$ cat src/rtl/past_counter_array.sv
// Pool of NUM_CHANNELS independent down-counters with a shared start method, per-channel cancel and done pulses.
// Optional build macro PCT_RELOAD_EN adds periodic auto-reload mode (startSignal_periodic port).
module past_counter_array #(
  parameter int F_TESTID     = 9999,
  parameter int NUM_CHANNELS = 4,
  parameter int MAX_AMOUNT   = 22,
  parameter int COUNT_WIDTH  = 5,
  parameter int CHAN_WIDTH   = 2
) (
  input  logic                    CLK,
  input  logic                    RST,
  input  logic                    startSignal__ENA,
  input  logic [CHAN_WIDTH-1:0]   startSignal_chan,
  input  logic [COUNT_WIDTH-1:0]  startSignal_amount,
`ifdef PCT_RELOAD_EN
  input  logic                    startSignal_periodic,
`endif
  output logic                    startSignal__RDY,
  input  logic                    stopSignal__ENA,
  input  logic [CHAN_WIDTH-1:0]   stopSignal_chan,
  output logic                    stopSignal__RDY,
  output logic [NUM_CHANNELS-1:0] busy,
  output logic                    busy__RDY,
  output logic [NUM_CHANNELS-1:0] done
);

  localparam int CHAN_SLOTS = 1 << CHAN_WIDTH;

  if (NUM_CHANNELS < 1 || NUM_CHANNELS > 32 || CHAN_SLOTS < NUM_CHANNELS ||
      (1 << COUNT_WIDTH) <= MAX_AMOUNT || F_TESTID < 0) begin : gBadParams
    $error("past_counter_array: inconsistent parameters");
  end

  logic [CHAN_SLOTS-1:0]  idleExt;
  logic [COUNT_WIDTH-1:0] loadVal;
  logic                   stopSameChan;

  assign loadVal = (startSignal_amount > COUNT_WIDTH'(MAX_AMOUNT)) ?
                   COUNT_WIDTH'(MAX_AMOUNT) : startSignal_amount;
  assign stopSameChan = stopSignal__ENA && (stopSignal_chan == startSignal_chan);

  // Unpopulated channel slots read as never idle, so out-of-range starts are refused.
  for (genvar gi = 0; gi < CHAN_SLOTS; gi++) begin : gIdle
    if (gi < NUM_CHANNELS) begin : gReal
      assign idleExt[gi] = !busy[gi];
    end else begin : gVoid
      assign idleExt[gi] = 1'b0;
    end
  end

  assign startSignal__RDY = idleExt[startSignal_chan] && !stopSameChan;
  assign stopSignal__RDY  = 1'b1;
  assign busy__RDY        = 1'b1;

  for (genvar gi = 0; gi < NUM_CHANNELS; gi++) begin : gChan
    logic [COUNT_WIDTH-1:0] counterReg, counterNext;
    logic                   doneReg, doneNext;
    logic                   startHit, stopHit;
`ifdef PCT_RELOAD_EN
    logic [COUNT_WIDTH-1:0] reloadReg, reloadNext;
    logic                   periodicReg, periodicNext;
`endif

    assign startHit = startSignal__ENA && startSignal__RDY &&
                      (startSignal_chan == CHAN_WIDTH'(gi));
    assign stopHit  = stopSignal__ENA && (stopSignal_chan == CHAN_WIDTH'(gi));

    // Stop beats both a fresh load and natural expiry on the same edge.
    always_comb begin
      counterNext = counterReg;
      doneNext    = 1'b0;
`ifdef PCT_RELOAD_EN
      reloadNext   = reloadReg;
      periodicNext = periodicReg;
`endif
      if (stopHit) begin
        counterNext = '0;
`ifdef PCT_RELOAD_EN
        periodicNext = 1'b0;
`endif
      end else if (startHit) begin
        counterNext = loadVal;
`ifdef PCT_RELOAD_EN
        periodicNext = startSignal_periodic && (loadVal != '0);
        reloadNext   = loadVal;
`endif
      end else if (counterReg == COUNT_WIDTH'(1)) begin
        doneNext = 1'b1;
`ifdef PCT_RELOAD_EN
        counterNext = periodicReg ? reloadReg : '0;
`else
        counterNext = '0;
`endif
      end else if (counterReg != '0) begin
        counterNext = counterReg - COUNT_WIDTH'(1);
      end
    end

    always_ff @(posedge CLK) begin
      if (RST) begin
        counterReg <= '0;
        doneReg    <= 1'b0;
`ifdef PCT_RELOAD_EN
        reloadReg   <= '0;
        periodicReg <= 1'b0;
`endif
      end else begin
        counterReg <= counterNext;
        doneReg    <= doneNext;
`ifdef PCT_RELOAD_EN
        reloadReg   <= reloadNext;
        periodicReg <= periodicNext;
`endif
      end
    end

    assign busy[gi] = (counterReg != '0);
    assign done[gi] = doneReg;
  end

endmodule
$ cat config.mk
export PLATFORM = asap7
export DESIGN_NAME = past_counter_array
export DESIGN_NICKNAME = d
export VERILOG_FILES = /design/src/rtl/past_counter_array.sv
export SDC_FILE = /design/constraint.sdc
export NUM_CORES = 1
export LEC_CHECK = 0
export BUFFER_PORTS_ARGS = -buffer_cell BUFx2_ASAP7_75t_R
export CORE_MARGIN = 1
export CORE_UTILIZATION = 45
export CORNER = TC
export DETAILED_ROUTE_END_ITERATION = 10
export PLACE_DENSITY = 0.67
export SLEW_MARGIN = 20
export SYNTH_ARGS = -nofsm -noshare
export SYNTH_HDL_FRONTEND = slang
export SYNTH_SLANG_ARGS = --single-unit
$ cat constraint.sdc
# times in ps, capacitances in fF
create_clock -name CLK -period 295 [get_ports CLK]
set_clock_uncertainty 10 [all_clocks]
set_input_delay 29.5 -clock CLK [delete_from_list [all_inputs] [get_ports CLK]]
set_output_delay 29.5 -clock CLK [all_outputs]
set_load 0.5 [all_outputs]
# [After elaboration in Yosys (flattened, before gate mapping)]
# Index checks and enable logic that the tools add are counted.
[totals] out_inout_bits=11 wordCells=78 register_bits=24
[op_classes] eq_ne=11 add_sub_neg=4 magnitude_cmp=2 reduce_logical=34 mux=19
[op_table] op="5-bit two-way mux" count=13
[op_table] op="5-bit by 1-bit equality test with 1-bit output (second input constant)" count=4
[op_table] op="5-bit nonzero test" count=4
[op_table] op="5-bit by 1-bit subtractor with 5-bit output (second input constant)" count=4
[op_table] op="3-bit nonzero test" count=4
[op_table] op="3-bit OR reduction" count=4
[op_table] op="1-bit logical AND" count=11
[op_table] op="2-bit equality test (second input constant)" count=4
[op_table] op="2-bit OR reduction" count=4
[op_table] op="5-bit greater-than comparator (second input constant)" count=1
[op_table] op="1-bit logical NOT" count=5
[op_table] op="1-bit two-way mux" count=5
[op_table] op="2-bit by 1-bit equality test with 1-bit output (second input constant)" count=2
[op_table] op="2-bit logical NOT" count=2
[op_table] op="2-bit by 3-bit < comparator with 1-bit output (second input constant)" count=1
[op_table] op="1-bit binary-select mux with 2-bit select" count=1
[op_table] op="2-bit equality test" count=1

# [Depth between registers and ports, before layout]
# Gate-level depths: netlist of run 1.
[logic_depth] word_depth=8 mapped_depth=5 ltp_nobuf=4

# [Worst setup path before layout of run 1]
# No wires, ideal clock.
[synth_timing] path_kind="reg-to-output" start="register gChan[3].counterReg[1]" end="output startSignal__RDY" t_arrival_ps=191.2 path_slack_ps=64.3 path_stages_with_launch=5 cell_sequence="DFFHQNx1 -> AND4x2 -> AND3x1 -> OR3x1 -> OA211x2"
[synth_via] elab_chain_len=5
[synth_rtl] item="start, declared" line="56" rtl="logic [COUNT_WIDTH-1:0] counterReg, counterNext;"
[synth_rtl] item="start signal, assigned" line="108" rtl="counterReg <= counterNext;"
[synth_rtl] item="5-bit nonzero test" line="117" rtl="assign busy[gi] = (counterReg != '0);"
[synth_rtl] item="1-bit logical NOT" line="45" rtl="assign idleExt[gi] = !busy[gi];"
[synth_rtl] item="1-bit binary-select mux with 2-bit select" line="51" rtl="assign startSignal__RDY = idleExt[startSignal_chan] && !stopSameChan;"
[synth_rtl] item="1-bit two-way mux (implied by the code)" line="51"
[synth_rtl] item="1-bit logical AND" line="51"
[synth_rtl] item="end, declared" line="18" rtl="output logic startSignal__RDY,"
# No other way between the ends. The select of a mux whose other input is x is not followed.

# [Worst setup path in the final report of run 1]
[layout_timing] start="register gChan[2].counterReg[4]" end="output startSignal__RDY"
[layout_via] elab_chain_len=5
[layout_rtl] item="start, declared" line="56"
[layout_rtl] item="start signal, assigned" line="108"
[layout_rtl] item="5-bit nonzero test" line="117"
[layout_rtl] item="1-bit logical NOT" line="45"
[layout_rtl] item="1-bit binary-select mux with 2-bit select" line="51"
[layout_rtl] item="1-bit two-way mux (implied by the code)" line="51"
[layout_rtl] item="1-bit logical AND" line="51"
# No other way between the ends. The select of a mux whose other input is x is not followed.

==> flow_summary.toml, run 1 <==
[worst_setup_path]
cp.arrival_ps = 257
cp.required_ps = 256
rr_startpoint = "gChan[1].counterReg[1]"
critPathKind = "flop to output pin"
end_kind = "output pin"
r2r_end = "gChan[1].counterReg[3]"
path_max_fanout = 3
reg2reg_slack_ps = 64
start_kind = "flop"
r2r_cells = 4

[synthesis]
synth.distinct_cells = 36
synth_area_leaders = "DFFHQNx1, AOI21x1, AND3x1"
yosysSeqAreaShare_pct = 31.4
synth_top_area_share_pct = 31.4
synth_ff_type = "DFFHQNx1"
synth_area_um2 = 22.3
synth_seq_cells = 24
yosysWarnings = 1
synthCells = 183
syn_avg_cell_area_um2 = 0.122
yosysTopAreaCell = "DFFHQNx1"
ys_async_sr_fraction_pct = 0

[cells_and_area]
final_nets = 229
drive_above_1_share_pct = 39.1
multiInputGateArea_um2 = 13.6
diodes = 0
stdcell_count = 265
fillers = 263
design_area_um2 = 26.6
synthToLayoutAreaGrowth_pct = 19.3
regArea_um2 = 7.00

[timing]
fin_hold_ws_ps = 1.55
slew_viol_final = 0
tightest_slew_ps = 77.7
hold_viol = 0
finalSetupTns_ps = -1.73
setup_ws_ps = -1.73
rsz0062_at_grt = "true"
finalWorstPathRequiredPeriod_ps = 297
slew_headroom_pct = 75.7
fmax_mhz = 3370
setup_violations = 1
period_share_pct = 101

[clock_network]
clk_pin_slew_ps = 44
cts_root_buf = "BUFx2"
cts.sinks = 24
cts.path.max_buffers = 2
cts_tree = "built"
cts_buffers = 3
clock_latency_ps = 51
h-tree-depth = 1
holdBufCountCts = 0

[floorplan]
die-width_um = 9.03
row_count = 25
die_area_um2 = 81.6
die_h_um = 9.03
io_pins = 24
core-area_um2 = 47.0
start_util_pct = 47.4

[min_path]
min_to = "gChan[1].counterReg[4]"
min_path_cells = 3
hold_path_class = "input port to flop"
min_from = "RST"

[drt]
dr.pass1.iters = 3
drc_errors = 0
drtIter0Drc = 35
postRouteAntennaNets = 0
wire_per_inst_um = 1.52
vias_per_cell = 6.29
wirelength_um = 404
vias = 1666

[grt]
grt_pass1_vias = 1593
grt_use_total_pct = 6.51
grt_pass1_wl_um = 673
grt_start_max_net_pins = 15
overflow = 0

[power]
power_density_nw_per_um2 = 17300
ir_worst_vdd_uv = 2620
leakage_nw = 23.1

[job]
cap_violations = 0

[status]
failed_checks = "negative setup slack"
outcome = "finished with violations"

[placement]
gp_congestion = 0.506
place_ws_ps = 37.6
place_area_um2 = 24.6
dp_hpwl_um = 311
dp.cells = 246
port_buffers = 21
how the worst max path moves through the flow:
stage                                 from                to  cells after the start
floorplan           gChan[3].counterReg[1]  startSignal__RDY                      4
global placement    gChan[3].counterReg[1]  startSignal__RDY                      5
detailed placement  gChan[3].counterReg[1]  startSignal__RDY                      5
CTS                 gChan[2].counterReg[2]  startSignal__RDY                      5
global route        gChan[2].counterReg[4]  startSignal__RDY                      5
finish              gChan[2].counterReg[4]  startSignal__RDY                      5
cell usage after synthesis (2+ instances only):
cell      number
XNOR2x1        2
OA21x2        12
AND2x2         8
DFFHQNx1      24
XNOR2x2        3
AOI21x1       14
OR4x1          6
AND4x1         5
OR3x1          2
OR2x2          2
OA211x2        3
AND3x1        18
NOR2x1         7
INVx1         23
AND5x1         3
XOR2x2         2
BUFx2         10
AO21x1        13
NAND2x1        9
report_power, final:
part           switching [W]  total (W)  internal (W)
Combinational       0.000125   0.000272      0.000146
Clock              0.0000308  0.0000428     0.0000120
Sequential         0.0000138   0.000146      0.000132
Total               0.000170   0.000461      0.000291
cells in the final DEF, fill, tap and decap left out, drive strengths merged:
| master | count |
|---|---|
| AND4 | 6 |
| OR4 | 7 |
| BUF | 42 |
| XOR2 | 2 |
| OA22 | 1 |
| NOR3 | 1 |
| TIEHI | 2 |
| AO32 | 1 |
| OA21 | 12 |
| XNOR2 | 5 |
| AOI21 | 14 |
| AND3 | 19 |
| AND2 | 8 |
| OR5 | 1 |
| NAND2 | 10 |
| AOI221 | 1 |
| OR2 | 3 |
| OA31 | 1 |
| OR3 | 2 |
| AO21 | 13 |
| AND5 | 4 |
| NOR2 | 7 |
| INV | 24 |
| AOI211 | 1 |
| AO31 | 1 |
| OA211 | 3 |
| DFFHQN | 24 |
metrics by stage:
step | util (%) | power (W)
2_1_floorplan | - | 0.000347
3_3_place_gp | 52.3 | 0.000379
3_5_place_dp | 52.3 | 0.000382
4_1_cts | 55.8 | 0.000454
5_1_grt | 56.5 | 0.000477
6_report | 56.5 | 0.000461
worst max-delay path: stages (launching register included):
cell and delay (ps):
DFFHQNx1 64, AND5x2 39, AND2x4 21, OR3x1 27, OA211x2 36, BUFx3 19
repair_timing:
item / 4_1_cts / 5_1_grt
setup buffers: 11 / 4
resized for setup: 5 / 0
pin swaps: 2 / 1
endpoints found under the setup margin: 1 / 1
registers in the layout, indices dropped and copies added, names as in the netlist:
| register | flops |
|---|---|
| gChan.counterReg | 20 |
| gChan.doneReg | 4 |
logic make-up (layout without fill, tap and decap cells):
group                     after synthesis  count (layout)  synth area share (%)
buffers and inverters                  35              66                  8.84
AOI/OAI and AO/OA                      48              48                  24.4
xor gates and xnor gates                7               7                  5.17
other                                   1               2                 0.196
and+or+nand+nor                        68              68                  29.9
DFF                                    24              24                  31.4
routing by layer:
layer / wire (µm) / part of all wire (%) / vias to the layer above / track usage, %
M4: 34 / 8.4 / 20 / 2.08
M3: 201 / 50 / 82 / 13.4
M1: - / - / 692 / -
M7: 0 / 0 / - / 0
M5: 18 / 4.5 / 0 / 2.67
M2: 149 / 37 / 872 / 13.5
M6: 0 / 0 / 0 / 0
area by class of cell:
type | instances | share of cell area, %
Timing Repair Buffer | 39 | 11.7
Clock buffer | 3 | 0.823
Inverter | 23 | 3.79
Clock inverter | 1 | 0.274
Sequential cell | 24 | 26.3
Multi-Input combinational cell | 123 | 51.2
Tap cell | 50 | 5.49
Tie cell | 2 | 0.329
Note: power is estimated with default switching activity, not from simulation.
==> run 2: changes to the inputs <==
--- a/config.mk
+++ b/config.mk
@@ -5,7 +5,8 @@
 export SDC_FILE = /design/constraint.sdc
 export NUM_CORES = 1
 export LEC_CHECK = 0
-export BUFFER_PORTS_ARGS = -buffer_cell BUFx2_ASAP7_75t_R
+export ABC_AREA = 0
+export BUFFER_PORTS_ARGS = -buffer_cell BUFx4_ASAP7_75t_R
 export CORE_MARGIN = 1
 export CORE_UTILIZATION = 45
 export CORNER = TC
==> constraint.sdc (replaced) <==
# times in ps, capacitances in fF
create_clock -name CLK -period 330 [get_ports CLK]
set_clock_uncertainty 10 [all_clocks]
set_input_delay 33 -clock CLK [delete_from_list [all_inputs] [get_ports CLK]]
set_output_delay 33 -clock CLK [all_outputs]
set_load 0.5 [all_outputs]
==> run 2 against run 1 <==
The flow now finishes without violations. Via count fell by 5.5%. Non-clock buffer count fell by 12. Worst hold slack improved by 5.5 ps. Count of clock-buffer cells in the layout did not move. Cell count fell by 4.9%. Sequential share of layout area rose by 0.71 points. Die area did not move.
==> flow_summary.toml, run 2 (synthesis gave the netlist of run 1 again) <==
[status]
outcome = "complete, no violations"

[grt]
grt_pass1_vias = 1476
grt_pass1_wl_um = 636
overflow = 0
grt_use_total_pct = 6.21
grt_start_max_net_pins = 14

[cells_and_area]
final_common_cell = "DFFHQNx1"
final_cell_mix = "DFFHQNx1, INVx1, BUFx4"
multiInputGateArea_um2 = 13.4
diodes = 0
drive_above_1_share_pct = 34.7
utilization_pct = 55.0
largest_reg_flops = 20
regArea_um2 = 7.00
regMostFlops = "gChan.counterReg"
stdcell_count = 252
largestRegisters = "gChan.counterReg: 20 flops, gChan.doneReg: 4 flops"
final_nets = 217
synthToLayoutAreaGrowth_pct = 16.2
fillers = 251

[clock_network]
cts_tree = "built"
holdBufCountCts = 0
cts.sinks = 24
cts.path.max_buffers = 2
h-tree-depth = 1
cts_root_buf = "BUFx2"
clk_pin_slew_ps = 40
clock_latency_ps = 48
cts_buffers = 3

[worst_setup_path]
cp.required_ps = 287
rr_startpoint = "gChan[0].counterReg[0]"
path_max_fanout = 6
end_kind = "output pin"
crit_start = "gChan[2].counterReg[0]"
cp.arrival_ps = 279
start_kind = "flop"
critPathKind = "flop to output pin"

[placement]
port_buffers = 21
dp.cells = 243
dp_hpwl_um = 316
place_ws_ps = 62.2
gp_congestion = 0.534

[timing]
hold_viol = 0
finalSetupTns_ps = 0
slew_headroom_pct = 75.0
setup_ws_ps = 8.06
slew_viol_final = 0
finalWorstPathRequiredPeriod_ps = 322
setup_violations = 0
period_share_pct = 97.6
fmax_mhz = 3110
tightest_slew_ps = 79.9

[drt]
dr.pass1.iters = 2
wl_m4_um = 28
wire_per_inst_um = 1.58
wirelength_um = 398
drc_errors = 0
postRouteAntennaNets = 0
dr_wl_m3_um = 210
vias_per_cell = 6.25
vias = 1574
wl_m2_um = 144
drtIter0Drc = 19

[power]
power_density_nw_per_um2 = 15200
ir_worst_vdd_uv = 2190
p_int_w = 0.000248
leakage_nw = 22.1
combPwrFrac_pct = 55.1
switching_share_pct = 36.6
clock_power_share_pct = 8.9
p_switching_w = 0.000144
power_frac_seq_pct = 36.1

[floorplan]
io_pins = 24
core-area_um2 = 47.0
die_h_um = 9.03
die-width_um = 9.03
die_area_um2 = 81.6
row_count = 25
start_util_pct = 47.4

[job]
cap_violations = 0

[min_path]
hold_path_class = "input port to flop"
min_from = "RST"
[run 2: power groups by stage]
stage                     Combinational, W  Sequential [W]   Clock, W
after floorplan                   0.000170        0.000140          0
after global placement            0.000198        0.000146          0
after detailed placement          0.000199        0.000147          0
after CTS                         0.000203        0.000141  0.0000359
after global routing              0.000226        0.000143  0.0000378
final                             0.000216        0.000141  0.0000347
[run 2: cell type report]
type,instances,area share (%)
clock buffers,3,0.846
inverters,23,3.89
multi-input cells,123,51.9
flip-flops and latches,24,27.1
well taps,50,5.64
tie cells,2,0.338
repair buffers,27,10.3
[run 2: final timing paths]
path / cells past startpoint / slack, ps / end
setup reg to reg: 4 / 86 / gChan[0].counterReg[3]
hold reg to reg: 1 / 66 / gChan[1].doneReg
hold / removal: 3 / 7 / gChan[1].counterReg[4]
setup / recovery: 5 / 8 / startSignal__RDY
[run 2: routing by layer]
layer	global-route usage [%]	vias to the layer above	part of all wire, %
M1	-	667	-
M2	13.0	826	36
M3	13.1	64	53
M4	2.08	17	7.0
M5	1.85	0	3.5
M6	0	0	0
M7	0	-	0
[run 2: timing repair]
item                       CTS  global route
setup buffers                1             5
cloned                       0             0
setup endpoints to repair    1             1
resized for setup            0             1
pin swaps                    0             1
[run 2: stage by stage]
stage	hold slack (ps)	area, µm²	total power, W
5_1_grt	5.26	25.9	0.000407
4_1_cts	5.60	25.3	0.000381
6_report	7.03	25.9	0.000392
2_1_floorplan	43.7	22.3	0.000310
3_3_place_gp	65.3	24.9	0.000344
3_5_place_dp	67.2	24.9	0.000347
[run 2: critical path, stage by stage, from the launching register on]
cell	delay, ps
DFFHQNx1	71
AND5x2	39
AND2x2	28
OR3x1	29
OA211x2	36
BUFx4	26
==> run 3: changes to the inputs <==
--- a/config.mk
+++ b/config.mk
@@ -8,10 +8,10 @@
 export ABC_AREA = 0
 export BUFFER_PORTS_ARGS = -buffer_cell BUFx4_ASAP7_75t_R
 export CORE_MARGIN = 1
-export CORE_UTILIZATION = 45
+export CORE_UTILIZATION = 57
 export CORNER = TC
 export DETAILED_ROUTE_END_ITERATION = 10
-export PLACE_DENSITY = 0.67
+export PLACE_DENSITY = 0.81
 export SLEW_MARGIN = 20
 export SYNTH_ARGS = -nofsm -noshare
 export SYNTH_HDL_FRONTEND = slang
==> run 3 against run 2 <==
Cell count decreased by 2.4%. Combinational power about the same. Sequential cell count unchanged. Critical path depth unchanged. Die area decreased by 17%. Critical path type unchanged. Largest power group unchanged. Highest routed layer unchanged.
==> flow_summary.toml, run 3 (synthesis gave the netlist of run 1 again) <==
[status]
outcome = "complete, no violations"

[placement]
dp_hpwl_um = 323
gp_congestion = 0.488
port_buffers = 21

[drt]
wirelength_um = 398
vias_per_cell = 6.59
drtIter0Drc = 23
wire_per_inst_um = 1.62
postRouteAntennaNets = 0
drc_errors = 0
dr.pass1.iters = 2
vias = 1620

[timing]
finalWorstPathRequiredPeriod_ps = 321
tightest_slew_ps = 74.1
hold_viol = 0
setup_violations = 0
slew_headroom_pct = 76.8
period_share_pct = 97.1
rsz0062_at_grt = "false"
slew_viol_final = 0
finalSetupTns_ps = 0
fmax_mhz = 3120

[floorplan]
die_area_um2 = 68.0
core-area_um2 = 36.9
start_util_pct = 60.4
die-width_um = 8.25
row_count = 22
die_h_um = 8.25
io_pins = 24

[clock_network]
cts_root_buf = "BUFx2"
cts.path.max_buffers = 2
h-tree-depth = 1
cts_buffers = 3
holdBufCountCts = 0
clk_pin_slew_ps = 38
clock_latency_ps = 48
cts.sinks = 24
cts_tree = "built"

[worst_setup_path]
path_max_fanout = 6
cp.required_ps = 287
r2r_end = "gChan[0].counterReg[3]"
reg2reg_slack_ps = 84
worstPathCellList = "AND5x1 > AND2x2 > OR3x1 > OA211x2 > BUFx4"
crit_cells = 5
r2r_cells = 4
crit_buf_inv = 1
cp_top_family = "simple AND/OR/NAND/NOR gates"
crit_start = "gChan[2].counterReg[0]"
critical_path.max_stage_delay_ps = 70
slowest_stage = "DFFHQNx1"
critPathKind = "flop to output pin"
crit_end = "startSignal__RDY"
end_kind = "output pin"
cp.arrival_ps = 278
rr_startpoint = "gChan[0].counterReg[0]"
start_kind = "flop"

[grt]
grt_pass1_wl_um = 663
grt_start_max_net_pins = 14
grt_pass1_vias = 1561
overflow = 0
grt_use_total_pct = 7.68

[min_path]
hold_path_class = "input port to flop"

[cells_and_area]
largest_reg_flops = 20
utilization_pct = 69.2
synthToLayoutAreaGrowth_pct = 14.7
largestRegisters = "gChan.counterReg: 20 flops, gChan.doneReg: 4 flops"
drive_above_1_share_pct = 34.7
final_nets = 217
final_common_cell = "DFFHQNx1"
regMostFlops = "gChan.counterReg"
final_cell_mix = "DFFHQNx1, INVx1, BUFx4"
fillers = 216
diodes = 0

[power]
clock_power_share_pct = 8.6
ir_worst_vdd_uv = 3740
switching_share_pct = 36.7
p_int_w = 0.000247
power_density_nw_per_um2 = 15300
power_frac_seq_pct = 36.2
p_switching_w = 0.000143
combPwrFrac_pct = 55.2
leakage_nw = 22.0

[job]
cap_violations = 0
-- run 3: cell type report --
cell class	count	area, µm²	area share (%)
Clock buffer	3	0.219	0.857
Inverter	23	1.01	3.94
Multi-Input combinational cell	123	13.3	52.0
Sequential cell	24	7.00	27.4
Tap cell	44	1.28	5.03
Tie cell	2	0.0875	0.343
Timing Repair Buffer	27	2.67	10.5
-- run 3: how the worst min path moves through the flow --
stage | from | end | slack [ps] | cells after the start
floorplan | stopSignal_chan[1] | gChan[2].doneReg | 44 | 2
global placement | gChan[0].counterReg[0] | gChan[0].doneReg | 64 | 1
detailed placement | gChan[0].counterReg[0] | gChan[0].doneReg | 67 | 1
CTS | RST | gChan[1].counterReg[2] | 8 | 3
global route | RST | gChan[1].counterReg[2] | 8 | 3
finish | RST | gChan[1].counterReg[2] | 8 | 3
-- run 3: tightest hold or removal path, cell delays in order --
cell     delay [ps]
BUFx4            23
AO21x1           20
AOI21x1           9
-- run 3: stage by stage --
stage	hold WS (ps)	power, W	setup WS [ps]	cells	area, µm²
6_report	8.32	0.000390	9.46	246	25.5
5_1_grt	7.67	0.000404	0.0691	246	25.5
4_1_cts	8.03	0.000379	2.63	240	25.0
3_5_place_dp	66.5	0.000348	63.1	237	24.8
3_3_place_gp	64.4	0.000343	65.6	237	24.8
2_1_floorplan	43.7	0.000310	95.8	184	22.3
-- run 3: power groups by stage --
| stage | Sequential [W] | Clock (W) | Combinational, W |
|---|---|---|---|
| 2_1_floorplan | 0.000140 | 0 | 0.000170 |
| 3_3_place_gp | 0.000146 | 0 | 0.000197 |
| 3_5_place_dp | 0.000148 | 0 | 0.000201 |
| 4_1_cts | 0.000143 | 0.0000340 | 0.000202 |
| 5_1_grt | 0.000143 | 0.0000365 | 0.000225 |
| 6_report | 0.000141 | 0.0000335 | 0.000216 |
-- run 3: per-layer routing --
layer	vias to the layer above	part of all wire [%]	wire, µm	global-route usage (%)
M7	-	0	0	0
M2	861	36	143	15.7
M6	0	0	0	0
M5	0	3.5	14	2.77
M4	15	8.3	33	2.21
M1	668	-	-	-
M3	76	52	207	16.5
-- run 3: what timing repair did --
item                       CTS  global route
setup buffers                0             6
resized for setup            0             1
setup endpoints to repair    0             1
